[config.mk]
export PLATFORM = asap7
export DESIGN_NAME = serial_add_ctrl
export DESIGN_NICKNAME = d
export VERILOG_FILES = /design/src/rtl/serial_add_ctrl.sv
export SDC_FILE = /design/constraint.sdc
export NUM_CORES = 1
export LEC_CHECK = 0
export ABC_CLOCK_PERIOD_IN_PS = 640
export BUFFER_PORTS_ARGS = -buffer_cell BUFx2_ASAP7_75t_R
export CAP_MARGIN = 20
export CORE_ASPECT_RATIO = 0.8
export CORE_MARGIN = 2
export CORE_UTILIZATION = 60
export CORNER = TC
export DETAILED_ROUTE_END_ITERATION = 10
export GPL_TIMING_DRIVEN = 0
export PLACE_DENSITY = 0.93
export SLEW_MARGIN = 20
export SYNTH_ARGS = -nofsm -noshare
export SYNTH_HDL_FRONTEND = slang
export SYNTH_SLANG_ARGS = --single-unit
[constraint.sdc]
# times in ps, capacitances in fF
create_clock -name clk -period 640 [get_ports clk]
set_input_delay 96 -clock clk [delete_from_list [all_inputs] [get_ports clk]]
set_output_delay 96 -clock clk [all_outputs]
set_load 3 [all_outputs]
[src/rtl/serial_add_ctrl.sv]
// Bit-serial adder controller: steps one shared full-adder cell over WIDTH cycles,
// LSB first, producing {cout, sum} = a + b + cin and a signed-overflow flag.

module serial_add_fa (
    input  logic x_i,
    input  logic y_i,
    input  logic z_i,
    output logic s_o,
    output logic c_o
);
    assign s_o = x_i ^ y_i ^ z_i;
    assign c_o = (x_i & y_i) | (y_i & z_i) | (z_i & x_i);
endmodule

module serial_add_ctrl #(
    parameter int WIDTH = 8
) (
    input  logic             clk,
    input  logic             rst,
    input  logic             start,
    input  logic [WIDTH-1:0] a,
    input  logic [WIDTH-1:0] b,
    input  logic             cin,
    output logic             busy,
    output logic             done,
    output logic [WIDTH-1:0] sum,
    output logic             cout,
    output logic             ovf
);
    localparam int CNT_W = (WIDTH > 1) ? $clog2(WIDTH) : 1;
    localparam logic [CNT_W-1:0] LAST_STEP = CNT_W'(WIDTH - 1);

    typedef enum logic [1:0] {
        IDLE = 2'd0,
        RUN  = 2'd1,
        DONE = 2'd2
    } state_e;

    state_e             state_q, state_d;
    logic [WIDTH-1:0]   a_q, a_d;
    logic [WIDTH-1:0]   b_q, b_d;
    logic [WIDTH-1:0]   sum_q, sum_d;
    logic [CNT_W-1:0]   cnt_q, cnt_d;
    logic               carry_q, carry_d;
    logic               cout_q, cout_d;
    logic               ovf_q, ovf_d;
    logic               fa_s, fa_c;

    serial_add_fa u_fa (
        .x_i (a_q[0]),
        .y_i (b_q[0]),
        .z_i (carry_q),
        .s_o (fa_s),
        .c_o (fa_c)
    );

    // NOTE: every _d gets its hold value first so no path through the case leaves
    // a signal unassigned; that is what keeps this block free of inferred latches.
    always_comb begin
        state_d = state_q;
        a_d     = a_q;
        b_d     = b_q;
        sum_d   = sum_q;
        cnt_d   = cnt_q;
        carry_d = carry_q;
        cout_d  = cout_q;
        ovf_d   = ovf_q;

        unique case (state_q)
            IDLE: begin
                if (start) begin
                    state_d = RUN;
                    a_d     = a;
                    b_d     = b;
                    carry_d = cin;
                    cnt_d   = '0;
                    sum_d   = '0;
                    cout_d  = 1'b0;
                    ovf_d   = 1'b0;
                end
            end
            RUN: begin
                // Result bits enter at the MSB so bit i lands in sum[i] after WIDTH shifts.
                sum_d   = {fa_s, sum_q[WIDTH-1:1]};
                a_d     = a_q >> 1;
                b_d     = b_q >> 1;
                carry_d = fa_c;
                cnt_d   = cnt_q + CNT_W'(1);
                if (cnt_q == LAST_STEP) begin
                    state_d = DONE;
                    cnt_d   = '0;
                    cout_d  = fa_c;
                    ovf_d   = carry_q ^ fa_c;
                end
            end
            DONE: begin
                state_d = IDLE;
            end
            default: begin
                state_d = IDLE;
            end
        endcase
    end

    // NOTE: state registers use non-blocking assignments so every flop samples the
    // pre-edge values, independent of the order the statements are written in.
    always_ff @(posedge clk or posedge rst) begin
        if (rst) begin
            state_q <= IDLE;
            a_q     <= '0;
            b_q     <= '0;
            sum_q   <= '0;
            cnt_q   <= '0;
            carry_q <= 1'b0;
            cout_q  <= 1'b0;
            ovf_q   <= 1'b0;
        end else begin
            state_q <= state_d;
            a_q     <= a_d;
            b_q     <= b_d;
            sum_q   <= sum_d;
            cnt_q   <= cnt_d;
            carry_q <= carry_d;
            cout_q  <= cout_d;
            ovf_q   <= ovf_d;
        end
    end

    assign busy = (state_q == RUN);
    assign done = (state_q == DONE);
    assign sum  = sum_q;
    assign cout = cout_q;
    assign ovf  = ovf_q;

endmodule

; ---- Yosys cells after proc, flatten, opt, wreduce, memory -nomap -nowiden
; Cells that the tools add are included.
[word_totals]
ff_bits = 32
input_bits = 20
output_inout_bits = 12
word_cells = 46
[op_classes]
add_sub_neg = 1
n_eq_ne = 5
mux = 19
n_bitwise = 8
n_reduce_logical = 5
[ops]
columns = op, count
row1 = case mux 8 bit (2 select lines), 3
row2 = two-way mux 8 bit, 3
row3 = two-way mux 3 bit, 2
row4 = case mux 1 bit (2 select lines), 3
row5 = case mux 3 bit (2 select lines), 1
row6 = two-way mux 1 bit, 4
row7 = two-way mux 2 bit, 2
row8 = case mux 2 bit (2 select lines), 1
row9 = AND reduction 2 bit, 2
row10 = "adder 3 x 1 -> 3 bit, second input constant", 1
row11 = bitwise AND 1 bit, 3
row12 = "== test 3 bit, second input constant", 1
row13 = AND reduction 3 bit, 1
row14 = XOR 1 bit, 3
row15 = "== test 2 x 1 -> 1 bit, second input constant", 1
row16 = "== test 2 bit, second input constant", 1
row17 = logical NOT 2 bit, 1
row18 = "inequality test 2 x 1 -> 1 bit, second input constant", 1
row19 = "inequality test 2 bit, second input constant", 1
row20 = OR 1 bit, 2
row21 = nonzero test 2 bit, 1

; ---- Logic depth before layout (Yosys ltp)
; Gate-level depths: netlist of run 1.
[depth]
depth_word = 6
ltp_mapped = 7
depth_no_buf = 5

; ---- Hierarchy
; From an unflattened synthesis of run 1, not the netlist that was laid out.
[hier_totals]
cells_unflattened = 166
hier_area_um2 = 24.538
[modules_own_cells]
columns = mod, instances, cells_each, area_per_inst_um2, seq_area_each_um2
row1 = serial_add_ctrl, 1, 163, 24.188, 12.131
row2 = serial_add_fa, 1, 3, 0.350, 0.000

; ---- Worst setup path after synthesis of run 1
; No wires, ideal clock.
[synth_path]
path_type = register -> output
start = reg state_q[0]
end = out busy
arrival_time_ps = 146.5
required_time_ps = 544.0
path_slack_ps = 397.5
path_stages_with_launch = 6
n_path_buf = 2
path_cell_list = DFFASRHQNx1 BUFx6f INVx3 NAND2x1 INVx2 BUFx6f
[synth_via]
elab_chain_len = 1
[synth_rtl]
columns = element, line
row1 = from (decl), 39  ; state_e state_q, state_d;
row2 = from (signal assigned), 118  ; state_q <= state_d;
row3 = == test 2 x 1 -> 1 bit, 129  ; assign busy = (state_q == RUN);
row4 = to (decl), 24  ; output logic busy,
; No other way between the ends.

; ---- Worst setup path after layout of run 1
; Ends and elaborated chain as after synthesis.

==> flow_metrics.env, run 1 <==
export IMPL_outcome="completed"
export IMPL_firstDrtPassIters=3
export IMPL_crit_fanout=10
export IMPL_worstSetupPathType="flip-flop to output pin"
export IMPL_dp_cells=262
export IMPL_setup_viol=0
export IMPL_r2r_start="state_q[0]"
export IMPL_whs_endpoint="a_q[6]"
export IMPL_switching_share=0.3769
export IMPL_r2r_slack_ps=401
export IMPL_initial_core_util=0.6324
export IMPL_ys_async_sr_fraction=1.000
export IMPL_grt_first_pass_wirelength_um=756
export IMPL_nets=250
export IMPL_cts_buffers=5
export IMPL_ir_worst_vdd_v=0.003203
export IMPL_hold_start="a_q[6]"
export IMPL_port_buffers=31
export IMPL_final_cells=270
export IMPL_hold_depth=1
export IMPL_rows=20
export IMPL_max_slew_margin_rel=0.6998
export IMPL_core_um2=37.32
export IMPL_dr_first_iter_drc_count=75
export IMPL_post_route_period_util=0.5342
export IMPL_die_w_um=11.01
export IMPL_pwr_share_clk=0.139
export IMPL_antenna_cells=0
export IMPL_drv_cap=0
export IMPL_post_place_ws_ps=359.7
export IMPL_syn_to_final_growth_pct=25.51
export IMPL_power_leakage_nw=19.36
export IMPL_arrival_ps=246
export IMPL_post_cts_setup_buffer_count=0
export IMPL_synth_cell_types=28
export IMPL_min_period_ps=341.9
export IMPL_drive_gt1_frac=0.3522
export IMPL_avgViaCountPerCell=6.419
export IMPL_clock_sinks=32
export IMPL_yosysSeqAreaShare=0.5139
export IMPL_cts_resized=0
export IMPL_finalWeightedCongestion=0.5042
export IMPL_grt_start_max_net_pins=14
export IMPL_wirelength_um=466
export IMPL_layout_common_cells="BUFx2, INVx1, DFFASRHQNx1, TIEHIx1"
export IMPL_combPwrFrac=0.521
export IMPL_finalHoldViolations=0
export IMPL_layout_commonest_cell="BUFx2"
export IMPL_r2r_cells=6
export IMPL_setup_tns_final_ps=0
export IMPL_worst_slew_pin_slew_ps=96.05
export IMPL_p_per_area_nw_per_um2=11250
export IMPL_pin_count=32
export IMPL_syn_avg_cell_area_um2=0.1494
export IMPL_dp_hpwl_um=372.7
export IMPL_worstReg2RegEnd="a_q[7]"
export IMPL_drv_slew=0
export IMPL_cts_root_buf="BUFx2"
export IMPL_postCtsHoldBufs=0
export IMPL_rsz0062_at_grt="no"
export IMPL_grt_pass1_vias=1604
export IMPL_yosys_warnings=1
export IMPL_grt_ovfl_total=0
export IMPL_seqPwrFrac=0.340
export IMPL_synthCells=158
export IMPL_p_switching_mw=0.1256
export IMPL_vias=1733
export IMPL_ys_ff_latch=32
export IMPL_ant_nets=0
export IMPL_ys_flop_type="DFFASRHQNx1"
export IMPL_end_kind="output pin"
export IMPL_ctsLongestPathBuffers=2
export IMPL_clock_latency_ps=51
export IMPL_fin_skew_ps=4.861
export IMPL_cts_tree="done"
export IMPL_wl_per_cell_um=1.726
export IMPL_syn_area_um2=23.61
export IMPL_die_area_um2=105.8
export IMPL_die_h_um=9.610
export IMPL_clk_pin_slew_ps=31
export IMPL_drc=0
export IMPL_p_int_mw=0.2076
export IMPL_cts_max_level=2
export IMPL_fmax_ghz=2.925
export IMPL_startpoint_type="flip-flop"
export IMPL_finish_utilization=0.7938
export IMPL_min_path_type="flip-flop to flip-flop"
export IMPL_grtUsageTotal=0.05647
export IMPL_fill_cells=182
export IMPL_required_ps=544
export IMPL_fin_ws_ps=298.1
-- critical path: stages (launching register included) --
cell,delay [ps]
DFFASRHQNx1,65
BUFx6f,25
INVx3,11
NAND2x1,20
INVx2,19
BUFx6f,25
BUFx2,25
-- through the flow --
stage               hold slack [ps]  instance area (um^2)  power, mW
floorplan                     54.99                 24.96     0.2596
global placement              56.30                 28.39     0.2840
detailed placement            57.47                 28.68     0.2885
CTS                           55.64                 29.63     0.3330
global route                  56.89                 29.63     0.3449
finish                        54.97                 29.63     0.3332
-- power by group through the flow --
stage	clock network (mW)	logic [mW]	registers, mW
floorplan	0	0.147	0.112
global placement	0	0.170	0.114
detailed placement	0	0.173	0.115
CTS	0.0461	0.174	0.113
global route	0.0485	0.182	0.115
finish	0.0463	0.174	0.113
-- cell families after synthesis --
| group | synth area share |
|---|---|
| buffers and inverters | 0.1186 |
| and+or+nand+nor | 0.1038 |
| adders and majority gates | 0.008647 |
| DFF | 0.5139 |
| other | 0.001853 |
| AOI/OAI and AO/OA | 0.2532 |
-- Yosys cell counts, types with 4 or more instances --
| cell | number | area share |
|---|---|---|
| AOI21x1 | 13 | 0.064 |
| AND2x2 | 4 | 0.015 |
| DFFASRHQNx1 | 32 | 0.51 |
| OR3x1 | 14 | 0.052 |
| AO32x1 | 10 | 0.049 |
| NAND2x1 | 4 | 0.015 |
| INVx1 | 33 | 0.061 |
| BUFx6f | 5 | 0.031 |
| OA211x2 | 14 | 0.069 |
-- worst max path at each step --
| stage | slack, ps | depth (start not counted) | from | endpoint |
|---|---|---|---|---|
| final | 298 | 6 | state_q[0] | busy |
| after global routing | 286 | 6 | state_q[0] | busy |
| after CTS | 298 | 6 | state_q[0] | busy |
| after detailed placement | 360 | 6 | state_q[0] | busy |
| after global placement | 364 | 6 | state_q[0] | busy |
| after floorplan | 397 | 5 | state_q[0] | busy |
-- area by class of cell --
class,instances,area (um^2),area share
buffer,10,1.137,0.03839
clock buffer,8,0.9477,0.03199
inverter,36,1.662,0.05610
timing repair buffer,33,2.552,0.08612
tap,40,1.166,0.03937
tie,32,1.400,0.04724
multi-input combinational,79,8.631,0.2913
sequential,32,12.13,0.4094
-- per-layer routing --
layer / wire length [um] / GRT usage / up-vias / share of wire
M1: - / - / 645 / -
M2: 154 / 0.1150 / 923 / 0.33
M3: 233 / 0.1123 / 135 / 0.50
M4: 49 / 0.02598 / 30 / 0.11
M5: 28 / 0.02344 / 0 / 0.060
M6: 0 / 0 / 0 / 0
M7: 0 / 0 / - / 0
-- sequential cells by signal, indices dropped and copies added, names as in the netlist --
name	count
cnt_q	3
b_q	8
state_q	2
cout	1
carry_q	1
ovf	1
sum	8
a_q	8
Note: power is estimated with default switching activity, not from simulation.
==> run 2, diff against run 1 <==
Settings changed: ABC_AREA set to 1, ABC_CLOCK_PERIOD_IN_PS 640 to 287, CORE_UTILIZATION 60 to 51, PLACE_DENSITY 0.93 to 0.85.
Clock period 640 ps to 287 ps, I/O delays scaled along.
==> flow_metrics.env, run 2 <==
export IMPL_power_leakage_nw=19.73
export IMPL_cts_buffers=5
export IMPL_whs_endpoint="a_q[7]"
export IMPL_cts_root_buf="BUFx2"
export IMPL_max_slew_margin_rel=0.6585
export IMPL_pin_count=32
export IMPL_setup_tns_final_ps=0
export IMPL_vias=1638
export IMPL_syn_avg_cell_area_um2=0.1550
export IMPL_initial_core_util=0.5342
export IMPL_post_route_period_util=0.9567
export IMPL_arrival_ps=232
export IMPL_grt_start_max_net_pins=13
export IMPL_layout_commonest_cell="BUFx2"
export IMPL_firstDrtPassIters=2
export IMPL_end_kind="output pin"
export IMPL_ys_flop_type="DFFASRHQNx1"
export IMPL_dp_hpwl_um=369
export IMPL_yosys_warnings=1
export IMPL_wirelength_um=460
export IMPL_grt_ovfl_total=0
export IMPL_wl_m3_um=208
export IMPL_grtUsagem2=0.1096
export IMPL_drv_cap=0
export IMPL_crit_fanout=10
export IMPL_die_area_um2=119.3
export IMPL_ir_worst_vdd_v=0.007765
export IMPL_hold_depth=2
export IMPL_wl_per_cell_um=1.685
export IMPL_rsz0062_at_grt="no"
export IMPL_fill_cells=248
export IMPL_yosysSeqAreaShare=0.4985
export IMPL_r2r_start="state_q[0]"
export IMPL_crit_slowest_cell="DFFASRHQNx1"
export IMPL_fmax_ghz=3.642
export IMPL_min_path_type="primary input to flip-flop"
export IMPL_core_um2=45.55
export IMPL_die_h_um=10.18
export IMPL_cts_tree="done"
export IMPL_worst_slew_pin_slew_ps=109.3
export IMPL_port_buffers=31
export IMPL_wl_m4_um=51
export IMPL_clk_pin_slew_ps=29
export IMPL_path_cells="INVx3, NOR2x1, BUFx3, BUFx2"
export IMPL_antenna_cells=0
export IMPL_r2r_slack_ps=57
export IMPL_wl_m2_um=172
export IMPL_rows=22
export IMPL_nets=250
export IMPL_ys_top_cells_by_area="DFFASRHQNx1, NAND2x1, AOI21x1"
export IMPL_setup_viol=0
export IMPL_post_synth_top_count_cell="DFFASRHQNx1"
export IMPL_synth_common_cells="DFFASRHQNx1, NAND2x1, INVx1, AOI21x1"
export IMPL_grt_pass1_vias=1591
export IMPL_finalWeightedCongestion=0.5322
export IMPL_ctsLongestPathBuffers=2
export IMPL_synth_cell_types=24
export IMPL_cpPeakStageDelay_ps=73
export IMPL_dr_first_iter_drc_count=45
export IMPL_worstReg2RegEnd="a_q[6]"
export IMPL_finalHoldViolations=0
export IMPL_use_m3=0.09424
export IMPL_drc=0
export IMPL_ant_nets=0
export IMPL_postCtsHoldBufs=0
export IMPL_clock_sinks=32
export IMPL_drive_gt1_frac=0.3581
export IMPL_worstSetupPathType="flip-flop to output pin"
export IMPL_grt_first_pass_wirelength_um=767
export IMPL_synthCells=157
export IMPL_r2r_cells=6
export IMPL_fin_skew_ps=3.805
export IMPL_clock_latency_ps=50
export IMPL_outcome="completed"
export IMPL_yosys_area_top_type="DFFASRHQNx1"
export IMPL_min_period_ps=274.6
export IMPL_layout_common_cells="BUFx2, DFFASRHQNx1, TIEHIx1"
export IMPL_yosysTopAreaCellShare=0.4985
export IMPL_die_w_um=11.72
export IMPL_post_place_ws_ps=42.24
export IMPL_avgViaCountPerCell=6.000
export IMPL_drv_slew=0
export IMPL_syn_to_final_growth_pct=24.39
export IMPL_m4_usage=0.02286
export IMPL_ys_ff_latch=32
export IMPL_p_per_area_nw_per_um2=23840
export IMPL_hold_start="a[7]"
export IMPL_fin_ws_ps=12.43
export IMPL_grt_busiest_layer="M2"
export IMPL_required_ps=244
export IMPL_syn_area_um2=24.33
export IMPL_startpoint_type="flip-flop"
export IMPL_grtUsageTotal=0.05034
export IMPL_cts_max_level=2
export IMPL_ys_async_sr_fraction=1.000
[run 2: cell types whose count changed after synthesis, moves of 10 or more]
cell	previous run	this run
OA211x2	14	0
NAND2x1	4	20
INVx1	33	18
OR3x1	14	3
AO32x1	10	0
[run 2: what timing repair did]
item,CTS,global route
resized for setup,0,1
endpoints found under the setup margin,1,1
setup buffers,1,0
pin swaps,0,0
hold endpoints to repair,0,0
[run 2: cell families (layout without fill, tap and decap cells)]
logic type,count (synthesis),count (layout),synth area share
simple gates,45,45,0.1672
buf+inv,28,69,0.07310
flops,32,32,0.4985
compound gates,49,49,0.2445
other cells,1,32,0.001797
fa+ha+maj,1,1,0.008388
xor+xnor,1,1,0.006591
[run 2: worst max path at each step]
stage	slack, ps	from	cells past startpoint	to
final	12	state_q[1]	4	busy
after global routing	2	state_q[1]	4	busy
after CTS	4	state_q[1]	4	busy
after detailed placement	42	state_q[1]	4	busy
after global placement	44	state_q[1]	4	busy
after floorplan	71	state_q[1]	5	carry_q
[run 2: routing by layer]
metal | share of wire | up-vias
M3 | 0.45 | 118
M5 | 0.061 | 0
M1 | - | 620
M6 | 0 | 0
M4 | 0.11 | 30
M7 | 0 | -
M2 | 0.37 | 870
[run 2: final cells by class]
| class | count | area [um^2] | share of cell area |
|---|---|---|---|
| Buffer | 8 | 0.8456 | 0.02794 |
| Clock buffer | 7 | 0.6415 | 0.02119 |
| Inverter | 20 | 0.9477 | 0.03131 |
| Multi-Input combinational cell | 96 | 10.38 | 0.3430 |
| Sequential cell | 32 | 12.13 | 0.4008 |
| Tap cell | 44 | 1.283 | 0.04239 |
| Tie cell | 32 | 1.400 | 0.04624 |
| Timing Repair Buffer | 34 | 2.639 | 0.08719 |
[run 2: report_power, final]
group,internal [mW],leakage (nW),switching (mW)
logic,0.174,13.7,0.218
clock network,0.0357,0.716,0.0414
registers,0.212,5.36,0.0408
total,0.422,19.7,0.300
[run 2: metrics by stage]
step	hold slack, ps	utilization	instance area (um^2)	cells	power (mW)
2_1_floorplan	49.43	-	25.69	188	0.5819
3_3_place_gp	57.22	0.6418	29.23	263	0.6385
3_5_place_dp	57.81	0.6482	29.52	265	0.6466
4_1_cts	6.372	0.6642	30.25	273	0.7224
5_1_grt	4.239	0.6645	30.27	273	0.7498
6_report	7.423	0.6645	30.27	273	0.7215
[run 2: critical path, delay by kind of cell (launching register included)]
| family | cells | cell delay, ps |
|---|---|---|
| buf+inv | 3 | 82 |
| flops | 1 | 73 |
| simple gates | 1 | 25 |
==> run 3, diff against run 2 <==
Settings changed: REMOVE_ABC_BUFFERS set to 1.
==> flow_metrics.env, run 3 (same netlist as run 2, synthesis figures left out) <==
export IMPL_outcome="completed"
export IMPL_worst_slew_pin_slew_ps=157.0
export IMPL_fin_skew_ps=4.430
export IMPL_clk_pin_slew_ps=29
export IMPL_fill_cells=266
export IMPL_cts_max_level=2
export IMPL_nets=251
export IMPL_avgViaCountPerCell=5.869
export IMPL_ctsLongestPathBuffers=2
export IMPL_dr_first_iter_drc_count=33
export IMPL_wirelength_um=458
export IMPL_end_kind="flip-flop"
export IMPL_p_total_mw=0.7254
export IMPL_min_path_type="primary input to flip-flop"
export IMPL_grt_pass1_vias=1557
export IMPL_finalWeightedCongestion=0.4990
export IMPL_die_w_um=11.72
export IMPL_worstSetupPathType="flip-flop to flip-flop"
export IMPL_port_buffers=31
export IMPL_clock_latency_ps=50
export IMPL_layout_common_cells="BUFx2, DFFASRHQNx1, TIEHIx1"
export IMPL_die_area_um2=119.3
export IMPL_crit_fanout=12
export IMPL_finish_utilization=0.6709
export IMPL_cts_buffers=5
export IMPL_grtUsageTotal=0.04927
export IMPL_rows=22
export IMPL_fin_hold_ws_ps=6.663
export IMPL_path_cells="BUFx3, NAND2x1, BUFx6f, BUFx6f, AND2x2, OA21x2"
export IMPL_dp_hpwl_um=347.1
export IMPL_wl_per_cell_um=1.665
export IMPL_finalHoldViolations=0
export IMPL_syn_to_final_growth_pct=25.58
export IMPL_cts_root_buf="BUFx2"
export IMPL_crit_top_cell="BUFx6f"
export IMPL_ant_nets=0
export IMPL_seq_area_um2=12.13
export IMPL_arrival_ps=308
export IMPL_grt_ovfl_total=0
export IMPL_drv_cap=0
export IMPL_max_slew_margin_rel=0.5092
export IMPL_vias=1614
export IMPL_fmax_ghz=3.650
export IMPL_setup_viol=0
export IMPL_multiInputGateArea_um2=10.56
export IMPL_p_per_area_nw_per_um2=23740
export IMPL_clock_sinks=32
export IMPL_min_period_ps=274.0
export IMPL_rsz0062_at_grt="no"
export IMPL_required_ps=321
export IMPL_power_leakage_nw=19.88
export IMPL_die_h_um=10.18
export IMPL_firstDrtPassIters=2
export IMPL_initial_core_util=0.5342
export IMPL_cts_tree="done"
export IMPL_placed_area_um2=29.28
export IMPL_layout_commonest_cell="BUFx2"
export IMPL_startpoint_type="flip-flop"
export IMPL_core_um2=45.55
export IMPL_grt_first_pass_wirelength_um=759
export IMPL_cpPeakStageDelay_ps=75
export IMPL_design_area_um2=30.56
export IMPL_crit_slowest_cell="DFFASRHQNx1"
export IMPL_drive_gt1_frac=0.3636
export IMPL_grt_start_max_net_pins=18
export IMPL_ir_worst_vdd_v=0.007626
export IMPL_post_route_period_util=0.9547
export IMPL_drv_slew=0
export IMPL_drc=0
export IMPL_pin_count=32
export IMPL_antenna_cells=0
==> run 3: path summary, 6_finish.rpt <==
check / end / from / cells after the start / slack, ps
setup / recovery: a_q[4] / state_q[1] / 6 / 13
max in group asynchronous: b_q[4] / rst / 6 / 157
hold reg to reg: sum[7] / sum[7] / 1 / 55
min in group asynchronous: sum[4] / rst / 3 / 19
setup reg to reg: a_q[4] / state_q[1] / 6 / 13
hold / removal: b_q[7] / b[7] / 2 / 7
==> run 3: per-layer routing <==
metal | wire (um) | GRT usage | vias up
M1 | - | - | 625
M2 | 182 | 0.1108 | 897
M3 | 220 | 0.09240 | 72
M4 | 37 | 0.02320 | 20
M5 | 18 | 0.01458 | 0
M6 | 0 | 0 | 0
M7 | 0 | 0 | -
==> run 3: area by class of cell <==
type	instances	share of cell area
sequential	32	0.3969
tap	44	0.04198
inverter	20	0.03101
multi-input combinational	97	0.3454
tie	32	0.04580
timing repair buffer	42	0.1164
clock buffer	8	0.02242
==> run 3: timing repair <==
item,in CTS,in global routing
pin swaps,1,0
resized for setup,1,0
hold endpoints to repair,0,1
cloned,1,0
hold buffers,0,1
endpoints found under the setup margin,20,4
setup buffers,1,3
==> run 3: critical path, delay by kind of cell, from the launching register on <==
family	cells	cell delay, ps
DFF	1	75
AOI/OAI and AO/OA	1	20
and+or+nand+nor	2	66
buffers and inverters	3	92
==> run 3: per-stage QoR <==
step           instances  setup slack (ps)  setup TNS (ps)
3_3_place_gp         255            -49.91          -511.1
5_1_grt              275             7.388               0
6_report             275             13.01               0
4_1_cts              271             4.062               0
2_1_floorplan        180            -21.19          -57.59
3_5_place_dp         261            -19.98          -117.7
==> run 3: report_power, final <==
part / internal, mW / leakage (nW) / switching, mW / total [mW]
Combinational: 0.178 / 13.8 / 0.216 / 0.394
Clock: 0.0361 / 0.716 / 0.0419 / 0.0780
Sequential: 0.212 / 5.36 / 0.0413 / 0.253
